## config.mk

```make
export PLATFORM = ihp-sg13g2
export DESIGN_NAME = servo_pwm_multi_flat
export DESIGN_NICKNAME = d
export VERILOG_FILES = /design/src/rtl/servo_pwm_multi_if.sv /design/src/rtl/servo_pwm_multi.sv /design/src/flat_wrapper.sv
export SDC_FILE = /design/constraint.sdc
export NUM_CORES = 1
export LEC_CHECK = 0
export BUFFER_PORTS_ARGS = -buffer_cell sg13g2_buf_2
export CORE_UTILIZATION = 40
export DETAILED_ROUTE_END_ITERATION = 8
export PLACE_DENSITY = 0.62
export RECOVER_POWER = 50
export SETUP_SLACK_MARGIN = 0.3
export SLEW_MARGIN = 20
export SYNTH_ARGS = -nofsm -noshare
export SYNTH_HDL_FRONTEND = slang
export SYNTH_SLANG_ARGS = --single-unit
```

## constraint.sdc

```tcl
create_clock -name clk -period 4.1 [get_ports clk]
set_clock_uncertainty 0.1 [all_clocks]
set_input_delay 0.615 -clock clk [delete_from_list [all_inputs] [get_ports clk]]
set_output_delay 0.615 -clock clk [all_outputs]
set_load 0.02 [all_outputs]
```

## src/rtl/servo_pwm_multi_if.sv

```systemverilog
// Servo PWM bus: angle load strobes and enables in, pulses and status out.
interface servo_pwm_multi_if #(
    parameter int unsigned N_CH    = 2,
    parameter int unsigned ANGLE_W = 8
);
    logic [N_CH*ANGLE_W-1:0] angle;
    logic [N_CH-1:0]         angle_valid;
    logic [N_CH-1:0]         ch_en;
    logic [N_CH-1:0]         pwm;
    logic                    frame_start;
    logic [N_CH-1:0]         settled;

    modport master (
        output angle, angle_valid, ch_en,
        input  pwm, frame_start, settled
    );

    modport slave (
        input  angle, angle_valid, ch_en,
        output pwm, frame_start, settled
    );
endinterface

```

## src/rtl/servo_pwm_multi.sv

```systemverilog
// N-channel servo PWM generator sharing one frame counter. Each channel maps
// an angle code to a clamped pulse width; the active width only changes at
// frame boundaries and moves at most STEP_MAX per frame (0 = no limit).
module servo_pwm_multi #(
    parameter int unsigned N_CH         = 2,
    parameter int unsigned ANGLE_W      = 8,
    parameter int unsigned CNT_W        = 28,
    parameter int unsigned PERIOD_TICKS = 2000000,
    parameter int unsigned MIN_PULSE    = 50000,
    parameter int unsigned MAX_PULSE    = 250000,
    parameter int unsigned SCALE        = 784,
    parameter int unsigned CENTER_PULSE = 150000,
    parameter int unsigned STEP_MAX     = 20000
) (
    input  logic              clk,
    input  logic              rst,
    servo_pwm_multi_if.slave  bus
);

    localparam logic [CNT_W-1:0] LAST_TICK = CNT_W'(PERIOD_TICKS - 1);
    localparam logic [CNT_W-1:0] MIN_C     = CNT_W'(MIN_PULSE);
    localparam logic [CNT_W-1:0] MAX_C     = CNT_W'(MAX_PULSE);
    localparam logic [CNT_W-1:0] SCALE_C   = CNT_W'(SCALE);
    localparam logic [CNT_W-1:0] CENTER_C  = CNT_W'(CENTER_PULSE);
    localparam logic [CNT_W-1:0] STEP_C    = CNT_W'(STEP_MAX);

    // Parameter sanity: pulse ordering, counter range, and mapping headroom.
    if (!(MIN_PULSE <= CENTER_PULSE && CENTER_PULSE <= MAX_PULSE &&
          MAX_PULSE < PERIOD_TICKS)) begin : g_bad_pulse_range
        $error("servo_pwm_multi: need MIN_PULSE <= CENTER_PULSE <= MAX_PULSE < PERIOD_TICKS");
    end
    if (longint'(PERIOD_TICKS) >= (longint'(1) << CNT_W)) begin : g_bad_cnt_w
        $error("servo_pwm_multi: PERIOD_TICKS does not fit in CNT_W bits");
    end
    if ((longint'(MIN_PULSE) + ((longint'(1) << ANGLE_W) - 1) * longint'(SCALE))
        >= (longint'(1) << CNT_W)) begin : g_bad_map_w
        $error("servo_pwm_multi: angle mapping overflows CNT_W bits");
    end

    logic [CNT_W-1:0] cnt;
    logic             frame_end;
    logic [CNT_W-1:0] cur      [N_CH];
    logic [CNT_W-1:0] tgt      [N_CH];
    logic [CNT_W-1:0] mapped   [N_CH];
    logic [CNT_W-1:0] cur_next [N_CH];
    logic [N_CH-1:0]  pwm_q;
    logic [N_CH-1:0]  settled_q;
    logic             frame_start_q;

    assign frame_end       = (cnt == LAST_TICK);
    assign bus.pwm         = pwm_q;
    assign bus.settled     = settled_q;
    assign bus.frame_start = frame_start_q;

    // Shared frame counter; frame_start lines up with cnt==0 being visible.
    always_ff @(posedge clk or negedge rst) begin
        if (!rst) begin
            cnt           <= '0;
            frame_start_q <= 1'b0;
        end else begin
            cnt           <= frame_end ? '0 : cnt + CNT_W'(1);
            frame_start_q <= frame_end;
        end
    end

    // Angle code to pulse width, clamped to the safe maximum.
    always_comb begin
        for (int unsigned i = 0; i < N_CH; i++) begin
            mapped[i] = MIN_C + CNT_W'(bus.angle[i*ANGLE_W +: ANGLE_W]) * SCALE_C;
            if (mapped[i] > MAX_C) begin
                mapped[i] = MAX_C;
            end
        end
    end

    // Slew-limited step of the active width toward the target.
    always_comb begin
        for (int unsigned i = 0; i < N_CH; i++) begin
            cur_next[i] = tgt[i];
            if (STEP_MAX != 0) begin
                if (tgt[i] > cur[i]) begin
                    if (tgt[i] - cur[i] > STEP_C) begin
                        cur_next[i] = cur[i] + STEP_C;
                    end
                end else if (cur[i] - tgt[i] > STEP_C) begin
                    cur_next[i] = cur[i] - STEP_C;
                end
            end
        end
    end

    // Per-channel target capture, boundary update, pulse and settled flags.
    // A strobe on the boundary edge lands in tgt while cur uses the old tgt.
    always_ff @(posedge clk or negedge rst) begin
        if (!rst) begin
            for (int unsigned i = 0; i < N_CH; i++) begin
                cur[i] <= CENTER_C;
                tgt[i] <= CENTER_C;
            end
            pwm_q     <= '0;
            settled_q <= '1;
        end else begin
            for (int unsigned i = 0; i < N_CH; i++) begin
                if (bus.angle_valid[i]) begin
                    tgt[i] <= mapped[i];
                end
                if (frame_end) begin
                    cur[i] <= cur_next[i];
                end
                pwm_q[i]     <= bus.ch_en[i] & (cnt < cur[i]);
                settled_q[i] <= (cur[i] == tgt[i]);
            end
        end
    end

endmodule

```

## src/flat_wrapper.sv

```systemverilog
// flat-port wrapper written by rule: the top's interface ports become plain ports
module servo_pwm_multi_flat 
#(
    parameter int unsigned N_CH         = 2,
    parameter int unsigned ANGLE_W      = 8,
    parameter int unsigned CNT_W        = 28,
    parameter int unsigned PERIOD_TICKS = 2000000,
    parameter int unsigned MIN_PULSE    = 50000,
    parameter int unsigned MAX_PULSE    = 250000,
    parameter int unsigned SCALE        = 784,
    parameter int unsigned CENTER_PULSE = 150000,
    parameter int unsigned STEP_MAX     = 20000
)
  (clk, rst, bus_angle, bus_angle_valid, bus_ch_en, bus_pwm, bus_frame_start, bus_settled);
  servo_pwm_multi_if #(.N_CH(N_CH), .ANGLE_W(ANGLE_W)) bus_i ();
  input  logic clk;
  input  logic rst;
  input wire logic [$bits(bus_i.angle)-1:0] bus_angle;
  input wire logic [$bits(bus_i.angle_valid)-1:0] bus_angle_valid;
  input wire logic [$bits(bus_i.ch_en)-1:0] bus_ch_en;
  output wire logic [$bits(bus_i.pwm)-1:0] bus_pwm;
  output wire logic [$bits(bus_i.frame_start)-1:0] bus_frame_start;
  output wire logic [$bits(bus_i.settled)-1:0] bus_settled;
  assign bus_i.angle = bus_angle;
  assign bus_i.angle_valid = bus_angle_valid;
  assign bus_i.ch_en = bus_ch_en;
  assign bus_pwm = bus_i.pwm;
  assign bus_frame_start = bus_i.frame_start;
  assign bus_settled = bus_i.settled;
  servo_pwm_multi #(.N_CH(N_CH), .ANGLE_W(ANGLE_W), .CNT_W(CNT_W), .PERIOD_TICKS(PERIOD_TICKS), .MIN_PULSE(MIN_PULSE), .MAX_PULSE(MAX_PULSE), .SCALE(SCALE), .CENTER_PULSE(CENTER_PULSE), .STEP_MAX(STEP_MAX)) u_core (.clk(clk), .rst(rst), .bus(bus_i));
endmodule
```

==> summary by stage, run 1 <==
Outcome
The run finished, with violations left. The final reports fail on max-fanout violations.

Power
For this design the static power due to leakage is 2350 nW. The power density relative to cell area is 156 mW/mm^2. The worst supply voltage drop on vdd is 0.00371 V. The completed layout was analyzed and its total power is 0.00351 W.

Layout
Summing all multi-input logic gate instances after layout gives 0.0149 mm^2. Leaving out fill and tap cells, the most frequent cell in the layout is sg13g2_o21ai_1. Across the whole layout, storage elements account for 0.00534 mm^2. At the end of the flow the core is filled with cells to 38.3%. The fill cell instance count of the final layout is 3874.

The net count of the finished layout is 1842. The number of antenna repair diodes is 0. The area growth from synthesis to layout is -5.16%. The library cells used most frequently in the layout, excluding fill and tap cells, are sg13g2_o21ai_1 (183), sg13g2_nor2_1 (166), sg13g2_a21oi_1 (136), sg13g2_nand2_1 (130), sg13g2_buf_1 (129).

After the flow finishes, the layout carries non-filler instances totaling 1821. Cells with a size suffix above 1 make up 4.50% of the layout.

Setup path
The kind of end point of the critical path is a flop. The element type at the critical path start is a flop. In this run the critical register-to-register path is captured at u_core.cur[9]. In this run the register-to-register setup slack is 0.90 ns. The highest net fanout along the worst path is 8.

Data on the critical path arrives at its endpoint at 3.27 ns. The worst register-to-register path has a depth of 14. The setup path with the least slack is of type flop to flop. The required time at the endpoint of the critical path is 4.18 ns. The worst register-to-register path begins at u_core.cur[6].

Routing
The first routing iteration left 943 violations. The total vias in the final route is 12698. The wire length per cell after detailed routing is 26.5 um. The detail route stage leaves a number of antenna-violating nets equal to 0. Before antenna repair, the detailed router went through 8 iterations. The detailed-route vias per instance is 6.97. After detailed routing, the number of remaining DRC violations is 0.

Wires add up to 48.3 mm.

GRT
The global-route wire length before repair is 78.0 mm. The maximum number of pins on one net before global-route repair is 17. The initial antenna violation count is 0.

The total congestion overflow after global routing is 0. The global-route total usage across every layer is 8.16%. The number of global-route vias before repair was 12664.

Floorplan
The row count is 64. The floorplan die area is 0.0778 mm^2. The placeable core region is 0.0589 mm^2. The starting utilization of the core area is 40.4%. The die is 279 um wide.

The vertical extent of the die is 279 um. Across the placement rows, the number of tap cells is 0. Pin placement for this block handled 27 I/O pins.

CTS
Post-CTS timing repair inserted 0 buffers for setup. Gates resized during post-CTS repair numbered 0. After clock tree synthesis, the clock-pin slew on the worst setup and hold paths is 0.03 ns. The TritonCTS clock tree is built. The maximum count of clock buffers along a single path is 2. The clock net sink count is 109. In this run, CTS created clock tree buffers numbering 17. The H-tree depth is 4.

The cell at the root of the clock tree is sg13g2_buf_8. The latest clock arrival within the worst-skew pair is 0.31 ns. The number of hold buffers added after CTS was 0.

STA
The worst hold slack is 0.180 ns. The number of max-fanout violations in the final report came to 1. Setup repair after global routing left no endpoint under its margin.

The time the final worst path needs with I/O delays and setup is 3.20 ns. The remaining max-slew budget at the tightest pin is 76.3%. Setup violations remaining at the end of the flow were counted as 0.

The final worst-path cycle share is 78.0%. Based on the critical path, the design can be clocked at up to 0.313 GHz. The final count of pins violating max slew is 0. The actual slew at the worst max-slew pin is 0.594 ns. The number of endpoints with negative hold slack in the final report is 0. The sum of negative setup slack is 0 ns.

Synth
The number of nets handed over by synthesis was 1938. The share of synthesized cell area in and, or, nand and nor gates is 31.2%. Summing the sequential cell areas from Yosys gives 22.5% of the chip area. The synthesized netlist devotes 20.5% of its cell area to compound gates. The Yosys warning count is 1. The number of different library cells used by synthesis comes to 38.

By area, the combinational part of the netlist is dominated by simple AND/OR/NAND/NOR gates. The number of cells produced by synthesis is 1916. After Yosys synthesis, XOR and XNOR cells account for 8.73% of the synthesized area.

Counting flops and latches in the post-synthesis netlist gives 109. The cell area after technology mapping is 0.0238 mm^2. The per-instance average area after synthesis is 12.4 um^2.

The mux cell area share after synthesis is 1.98%.

Placement
The final estimated routing congestion in global placement is 0.485. After legalization and detailed placement, the total HPWL measured 38.9 mm. The number of buffers added on ports is 26. The placed cell count is 1801.

Job
The number of max-capacitance violations reported is 0.

Worst hold path
The worst hold path terminates at u_core.cnt[0]. The worst hold path begins at u_core.cnt[0]. Along the worst hold path, the cell count comes to 1. The worst min-delay path class is flop to flop.
cells in the mapped netlist (all sizes together):
cell / count / area share (%)
and3: 16 / 0.85
xnor2: 101 / 6.2
dfrbpq: 109 / 22
nor2: 175 / 5.5
inv: 94 / 2.2
nor2b: 56 / 2.2
nand3: 88 / 3.4
xor2: 42 / 2.6
nor3: 79 / 3.2
nand2b: 79 / 3.1
nand3b: 8 / 0.43
or2: 22 / 0.84
nor4: 31 / 1.8
a221oi: 62 / 3.8
nand4: 42 / 1.9
buf: 258 / 13
mux2: 26 / 2.0
a22oi: 48 / 2.2
and4: 9 / 0.55
a21o: 39 / 2.1
o21ai: 183 / 7.0
and2: 42 / 1.6
nand2: 137 / 4.3
or3: 20 / 1.1
a21oi: 141 / 5.5
or4: 9 / 0.55
worst max-delay path, stage by stage (launching register included):
cell and delay [ns]:
sg13g2_dfrbpq_1 0.21, sg13g2_buf_1 0.20, sg13g2_xnor2_1 0.33, sg13g2_nand3_1 0.33, sg13g2_nor3_1 0.35, sg13g2_o21ai_1 0.17
sg13g2_a21oi_1 0.13, sg13g2_or3_1 0.10, sg13g2_a22oi_1 0.11, sg13g2_or4_1 0.37, sg13g2_nand2_2 0.14, sg13g2_buf_1 0.19
sg13g2_nor2_1 0.06, sg13g2_a221oi_1 0.18, sg13g2_nand3_1 0.09
layer usage:
| layer | track usage, % | vias up | routed length [um] |
|---|---|---|---|
| Metal4 | 0.00555 | 0 | 2510 |
| Metal5 | 0 | - | 0 |
| Metal2 | 19.2 | 5816 | 23200 |
| Metal3 | 13.9 | 446 | 22500 |
| Metal1 | - | 6436 | - |
power by group:
part / switching (W) / total (W) / internal (W)
sequential: 0.0000681 / 0.00156 / 0.00149
clock: 0.000327 / 0.000916 / 0.000587
combinational: 0.000634 / 0.00103 / 0.000397
total: 0.00103 / 0.00351 / 0.00248
through the flow:
stage / area (um^2) / setup WS [ns]
after floorplan: 23800 / 1.56
after global placement: 21800 / 1.07
after detailed placement: 21800 / 1.01
after CTS: 22600 / 0.990
after global routing: 22600 / 0.693
final: 22600 / 0.902
flip-flops by register name (all words and copies together), names as in the netlist:
signal and count:
u_core.bus.frame_start 1, u_core.bus.pwm 2, u_core.bus.settled 2, u_core.cnt 28, u_core.cur 48, u_core.tgt 28
cells by family (layout without fill, tap and decap cells):
family / after synthesis / count (layout)
flip-flops: 109 / 109
buffers and inverters: 352 / 257
AND/OR/NAND/NOR: 813 / 813
XOR/XNOR: 143 / 143
AO/OA/AOI/OAI: 473 / 473
multiplexers: 26 / 26
worst max path at each step:
stage                              from             end  cells past startpoint  slack, ns
after CTS                 u_core.cur[6]   u_core.cur[9]                     14       0.99
final                     u_core.cur[6]   u_core.cur[9]                     14       0.90
after detailed placement  u_core.cur[6]   u_core.cur[8]                     14       1.01
after global placement    u_core.tgt[6]   u_core.cur[9]                     14       1.07
after global routing      u_core.cur[6]   u_core.cur[9]                     14       0.69
after floorplan           bus_angle[10]  u_core.tgt[17]                     16       1.56
cell type report:
| type | instances | share of cell area, % |
|---|---|---|
| clock buffer | 17 | 3.32 |
| clock inverter | 3 | 0.0724 |
| inverter | 94 | 2.32 |
| multi-input combinational | 1455 | 65.9 |
| sequential | 109 | 23.7 |
| timing repair buffer | 143 | 4.71 |
Power figures use the tool's default switching activity.
==> run 2: changes to the inputs <==
==> constraint.sdc (replaced) <==
create_clock -name clk -period 3.04 [get_ports clk]
set_clock_uncertainty 0.1 [all_clocks]
set_input_delay 0.456 -clock clk [delete_from_list [all_inputs] [get_ports clk]]
set_output_delay 0.456 -clock clk [all_outputs]
set_load 0.02 [all_outputs]
==> run 2 against run 1 <==
Compared with the run above: power is 37% higher; sequential power is 35% higher; count of clock-buffer cells in the layout did not move; final cell count up 3.5%; critical path type unchanged; design area rose by 2.9%; critical path depth stayed put; combinational power up 44%; largest cell class unchanged; non-clock buffer count up 64; flip-flop and latch count unchanged; clock power grew 34%; sequential share of layout area is 0.64 points lower; the run still ends with max-fanout violations unresolved.
==> summary by stage, run 2 (synthesis gave the netlist of run 1 again) <==
Outcome
The flow ran to the end, but the final reports show violations. The checks that failed: max-fanout violations.

Placement
The placed standard-cell area is 0.0220 mm^2. The congestion estimate from routability-driven global placement came to 0.486. The half-perimeter wire length after placement is 38.9 mm. The number of buffers added on ports is 26.

Setup path
STA classifies the critical path endpoint as a flop. For the worst setup path, the data required time is 3.11 ns. Walking the worst path, the cells encountered are buf_2 > nand3b_1 > nor2_1 > or3_1 > a21oi_2 > a221oi_1 > mux2_1 > nand4_1 > or4_1 > buf_2 > a21oi_1 > mux2_1 > o21ai_1 > a22oi_1. The number of buffers and inverters on the critical path is 2. Broken down by cell family, the worst path's largest delay share belongs to simple AND/OR/NAND/NOR gates. The arrival time reported for the critical path endpoint is 2.72 ns.

The setup path with the least slack is of type flop to flop. The worst stage delay on the critical path is 0.26 ns. The largest individual stage delay along the critical path comes from the cell sg13g2_or4_1. Of all nets on the critical path, the largest fanout is 8. The element type at the critical path start is a flop.

Layout
The final layout contains 1906 nets. The flip-flop count of the largest register, all copies and words added is 48. For this run, the share of the core covered by cells in the final layout is 39.4%.

The number of antenna repair diodes is 0. The final design area excluding fillers is 0.0232 mm^2. Cells with a size suffix above 1 make up 6.84% of the layout. The area growth from synthesis to layout is -2.41%. The top register by number of flip-flops is u_core.cur. The commonest non-fill, non-tap cell in the layout is sg13g2_o21ai_1. Leaving out fill and tap cells, the most frequent cells in the layout are sg13g2_o21ai_1 (183), sg13g2_nor2_1 (166), sg13g2_buf_1 (166), sg13g2_a21oi_1 (135), sg13g2_nand2_1 (130). In the final layout, the registers with the most flip-flops are u_core.cur x48, u_core.cnt x28, u_core.tgt x28.

GRT
The first global-routing pass estimated 77.4 mm of wire. The maximum number of pins on one net before global-route repair is 17. The number of global-route vias before repair was 12550. The total congestion overflow after global routing is 0. The initial antenna violation count came to 0.

The global-route total usage across every layer is 8.10%.

CTS
Clock-pin slew was measured on the worst setup and hold paths at 0.03 ns. TritonCTS built the clock tree. The maximum count of clock buffers along a single path is 2. The H-tree was split into 4 levels.

Clock latency on the worst-skew pair, taken at its later pin, is 0.30 ns. The cell at the root of the clock tree is sg13g2_buf_8. The clock net sink count is 109.

The number of buffers added by the clock tree synthesis step is 17.

STA
The actual slew at the worst max-slew pin is 0.396 ns. The final count of pins violating max slew is 0. Counting I/O delays and the setup requirement, the final critical path takes 2.65 ns. Based on the critical path, the design can be clocked at up to 0.377 GHz.

The number of endpoints with negative hold slack in the final report is 0. Setup repair after global routing could not meet its margin everywhere. The number of max-fanout violations in the final report is 1. The final critical path takes up 87.2% of the cycle. The final number of setup-violating endpoints is 0. The remaining max-slew budget at the tightest pin is 84.2%.

Routing
The post-detailed-route DRC marker count is 0. The routed layout has 12872 vias. The iteration count of the initial detailed-routing pass is 4. The count of nets left with antenna violations after detail routing is 0. The detailed router finished its first iteration with 818 violations. Dividing the detail-routed via count by the number of cells gives 6.83. Dividing the detail-routed wire length by the instance count gives 25.9 um. The total routed wirelength is 48.8 mm.

Floorplan
The vertical extent of the die is 279 um. The die is 279 um wide. 27 I/O pins were placed.

The total area inside the core boundary comes to 0.0589 mm^2. The starting utilization of the core area is 40.4%. The floorplan die area is 0.0778 mm^2. The number of well taps is 0. The row count is 64.

Power
Summing internal, switching and leakage power gives 0.00481 W. The leakage power figure is 2310 nW. The power density relative to cell area is 207 mW/mm^2. The worst supply voltage drop on vdd is 0.00494 V.

Job
The number of max-capacitance violations reported is 0.

Worst hold path
The tightest min-delay check is of the flop to flop type.
-- run 2: changes by cell type in the layout (fill, tap and decap cells not counted), moves of 4 or more --
cell | previous run | this run
sg13g2_nor3_2 | 7 | 12
sg13g2_buf_4 | 0 | 4
sg13g2_nor3_1 | 72 | 67
sg13g2_buf_2 | 14 | 36
sg13g2_buf_1 | 129 | 166
-- run 2: worst paths after layout --
check	slack (ns)	end	startpoint	depth (start not counted)
worst max-delay path	0.39	u_core.cur[6]	u_core.tgt[5]	14
worst min-delay path	0.18	u_core.cnt[0]	u_core.cnt[0]	1
worst max register to register	0.39	u_core.cur[6]	u_core.tgt[5]	14
worst min register to register	0.18	u_core.cnt[0]	u_core.cnt[0]	1
max in group asynchronous	1.60	u_core.tgt[42]	rst	4
min in group asynchronous	0.46	u_core.cur[27]	rst	1
-- run 2: timing repair --
action | in CTS | in global routing
setup endpoints to repair | 23 | 44
setup buffers | 16 | 29
pin swaps | 9 | 23
gates resized for setup | 3 | 27
hold buffers | 0 | 0
-- run 2: metal layers --
metal | part of all wire [%] | wire length (um) | vias to the layer above | track usage, %
Metal1 | - | - | 6557 | -
Metal2 | 48 | 23500 | 5950 | 18.6
Metal3 | 48 | 23300 | 363 | 14.2
Metal4 | 4.3 | 2090 | 2 | 0.0444
Metal5 | 0.023 | 11 | - | 0
-- run 2: power breakdown --
part | total, W | internal (W) | switching, W
registers | 0.00210 | 0.00201 | 0.0000837
logic | 0.00148 | 0.000590 | 0.000895
clock network | 0.00123 | 0.000791 | 0.000432
-- run 2: per-stage QoR --
stage | hold WS (ns) | setup WS [ns] | cells | setup TNS (ns)
4_1_cts | 0.184 | 0.289 | 1856 | 0
3_5_place_dp | 0.173 | -0.122 | 1820 | -0.499
5_1_grt | 0.177 | 0.246 | 1885 | 0
2_1_floorplan | 0.159 | 0.655 | 1916 | 0
3_3_place_gp | 0.170 | -0.0674 | 1820 | -0.345
6_report | 0.183 | 0.389 | 1885 | 0
-- run 2: area by class of cell --
cell class / instances / area, um^2
clock buffers: 17 / 749
clock inverters: 3 / 16.3
fillers: 3813 / 35700
inverters: 94 / 528
multi-input cells: 1455 / 15000
flip-flops and latches: 109 / 5350
repair buffers: 207 / 1610
==> run 3: changes to the inputs <==
--- a/config.mk
+++ b/config.mk
@@ -10,6 +10,7 @@
 export DETAILED_ROUTE_END_ITERATION = 8
 export PLACE_DENSITY = 0.62
 export RECOVER_POWER = 50
+export REMOVE_ABC_BUFFERS = 1
 export SETUP_SLACK_MARGIN = 0.3
 export SLEW_MARGIN = 20
 export SYNTH_ARGS = -nofsm -noshare
==> run 3 against run 2 <==
Compared with the run above: the flow still finishes with violations (max-fanout violations); sequential power hardly changed; via count up 0.73%; flip-flop and latch count did not move; maximum frequency shrank 0.78%; non-clock buffer count is 13 higher.
==> summary by stage, run 3 (synthesis gave the netlist of run 1 again) <==
Outcome
The run finished, with violations left. The final reports fail on max-fanout violations.

Routing
The post-detailed-route DRC marker count is 0. The total vias in the final route is 12966. The final layout contains routed wiring with a total length of 49.4 mm. After detailed routing, the number of vias per cell comes to 6.83. The wire length per cell after detailed routing is 26.0 um. For this block, the initial DRC count from the detailed router was 988. The iteration count of the initial detailed-routing pass is 5. The detail route stage leaves a number of antenna-violating nets equal to 0.

STA
In the final timing run, aggregate negative setup slack is 0 ns. The final count of pins violating max slew is 0. The number of max-fanout violations in the final report was 1. The final worst-path cycle share is 87.9%. The number of endpoints with negative hold slack in the final report was 0.

On the final layout, the worst hold slack is 0.183 ns. The remaining max-slew budget at the tightest pin is 83.8%. Setup violations remaining at the end of the flow were counted as 0. Setup repair after global routing left no endpoint under its margin. The top achievable clock speed is 0.374 GHz.

The time the final worst path needs with I/O delays and setup is 2.67 ns. For the pin with the worst max-slew slack, the measured transition is 0.406 ns.

Power
In this run the power density over the cells is 207 mW/mm^2. The design draws 0.00484 W. Summed over all cells, the static leakage comes to 2300 nW. The internal power component is 0.00341 W. The worst supply voltage drop on vdd is 0.00358 V. The clock network burns 25.3% of the power. Sequential cells burn 43.4% of the power.

Combinational cells account for 31.3% of the total power. For this design the total switching power over the nets is 0.00143 W. Net switching is 29.5% of the power.

Setup path
Of all nets on the critical path, the largest fanout is 7. The element type at the critical path start is a flop. Data on the critical path arrives at its endpoint at 2.75 ns.

STA puts the critical path data required time at 3.12 ns. For the worst flop-to-flop path, the logic depth is 15. The worst setup path is captured at a flop.

The setup path with the least slack is of type flop to flop.

Layout
The utilization after layout is 39.6%. The fraction of layout cells with a size suffix above 1 is 7.32%. The net count of the finished layout is 1919. The register with the most flip-flops in the layout has 48 of them.

The number of antenna repair diodes is 0. The top cell types in the final layout, fill and taps aside, are sg13g2_buf_1 (184), sg13g2_o21ai_1 (183), sg13g2_nor2_1 (165), sg13g2_a21oi_1 (134), sg13g2_nand2_1 (130). The commonest non-fill, non-tap cell in the layout is sg13g2_buf_1.

u_core.cur holds more flip-flops than any other register. The largest registers in the layout are u_core.cur x48, u_core.cnt x28, u_core.tgt x28. The synthesis-to-finish area growth is -1.92%.

CTS
The maximum count of clock buffers along a single path is 2. After clock tree synthesis, the clock-pin slew on the worst setup and hold paths is 0.03 ns. The cell at the root of the clock tree is sg13g2_buf_8. Clock tree synthesis inserted a total of 17 buffers. The H-tree generated during clock tree synthesis spans 4 levels.

The TritonCTS clock tree is built. Counting every sink on the clock net gives 109. Clock latency on the worst-skew pair, taken at its later pin, is 0.31 ns. Hold repair after CTS inserted 0 buffers.

Floorplan
The number of well taps is 0. The starting utilization of the core area is 40.4%. The vertical extent of the die is 279 um. The total area inside the core boundary comes to 0.0589 mm^2. Pin placement for this block handled 27 I/O pins. The floorplan has 64 rows.

The floorplan die area is 0.0778 mm^2. Measured along the x axis, the die boundary spans 279 um.

GRT
The initial antenna violation count was 0. The global-route total usage across every layer is 8.14%. The first global-routing pass estimated 77.3 mm of wire. The total congestion overflow after global routing is 0. The number of global-route vias before repair is 12641. Entering global routing, the biggest net connects 17 pins.

Placement
The half-perimeter wire length after placement is 39.2 mm. Input and output buffers added on the ports amount to 26. The final estimated routing congestion in global placement is 0.522.

Worst hold path
The worst hold path belongs to the class flop to flop. The worst hold path depth is 1.

Job
The number of max-capacitance violations reported is 0.
## run 3: cell count changes in the layout (fill, tap and decap cells not counted), sizes merged
cell,before,now
buf,224,237
## run 3: repair_timing
item,4_1_cts,5_1_grt
setup endpoints to repair,15,39
setup buffers,2,52
gates resized for setup,1,39
pin swaps,2,29
endpoints found under the hold margin,0,0
## run 3: power groups by stage
stage,Combinational [W],Clock (W),Sequential [W]
3_5_place_dp,0.00140,0,0.00212
5_1_grt,0.00165,0.00131,0.00211
6_report,0.00151,0.00123,0.00210
4_1_cts,0.00140,0.00125,0.00210
3_3_place_gp,0.00138,0,0.00211
2_1_floorplan,0.00100,0,0.00209
## run 3: worst max-delay path, stage by stage, from the launching register on
cell             delay, ns
sg13g2_dfrbpq_2       0.22
sg13g2_xnor2_1        0.25
sg13g2_nand3_1        0.21
sg13g2_buf_1          0.12
sg13g2_nor3_2         0.17
sg13g2_buf_1          0.14
sg13g2_o21ai_1        0.10
sg13g2_a21o_1         0.13
sg13g2_a22oi_1        0.12
sg13g2_nand4_1        0.17
sg13g2_or4_1          0.23
sg13g2_buf_1          0.16
sg13g2_a21oi_1        0.15
sg13g2_mux2_1         0.15
sg13g2_o21ai_1        0.07
sg13g2_a22oi_1        0.07
## run 3: cell type report
cell class,instances,area (um^2)
sequential,109,5360
clock buffer,17,749
fill,3864,35500
multi-input combinational,1455,15000
clock inverter,3,16.3
inverter,94,530
timing repair buffer,220,1680
## run 3: final timing paths
kind | startpoint | endpoint | slack, ns
worst max-delay path | u_core.tgt[8] | u_core.cur[6] | 0.37
worst min-delay path | u_core.cnt[1] | u_core.cnt[1] | 0.18
worst max register to register | u_core.tgt[8] | u_core.cur[6] | 0.37
worst min register to register | u_core.cnt[1] | u_core.cnt[1] | 0.18
max in group asynchronous | rst | u_core.cnt[25] | 1.65
min in group asynchronous | rst | u_core.cur[5] | 0.39
## run 3: layer usage
| metal | routed length, um | part of all wire (%) | global-route usage (%) | vias up |
|---|---|---|---|---|
| Metal1 | - | - | - | 6587 |
| Metal2 | 24400 | 49 | 19.2 | 5995 |
| Metal3 | 22700 | 46 | 13.7 | 384 |
| Metal4 | 2320 | 4.7 | 0.144 | 0 |
| Metal5 | 0 | 0 | 0 | - |
## run 3: stage by stage
step,worst slack (ns),std cells,cell area (um^2)
2_1_floorplan,-0.0692,1658,20700
3_3_place_gp,0.230,1824,22000
3_5_place_dp,0.209,1824,22000
4_1_cts,0.306,1846,22800
5_1_grt,0.224,1898,23300
6_report,0.368,1898,23300
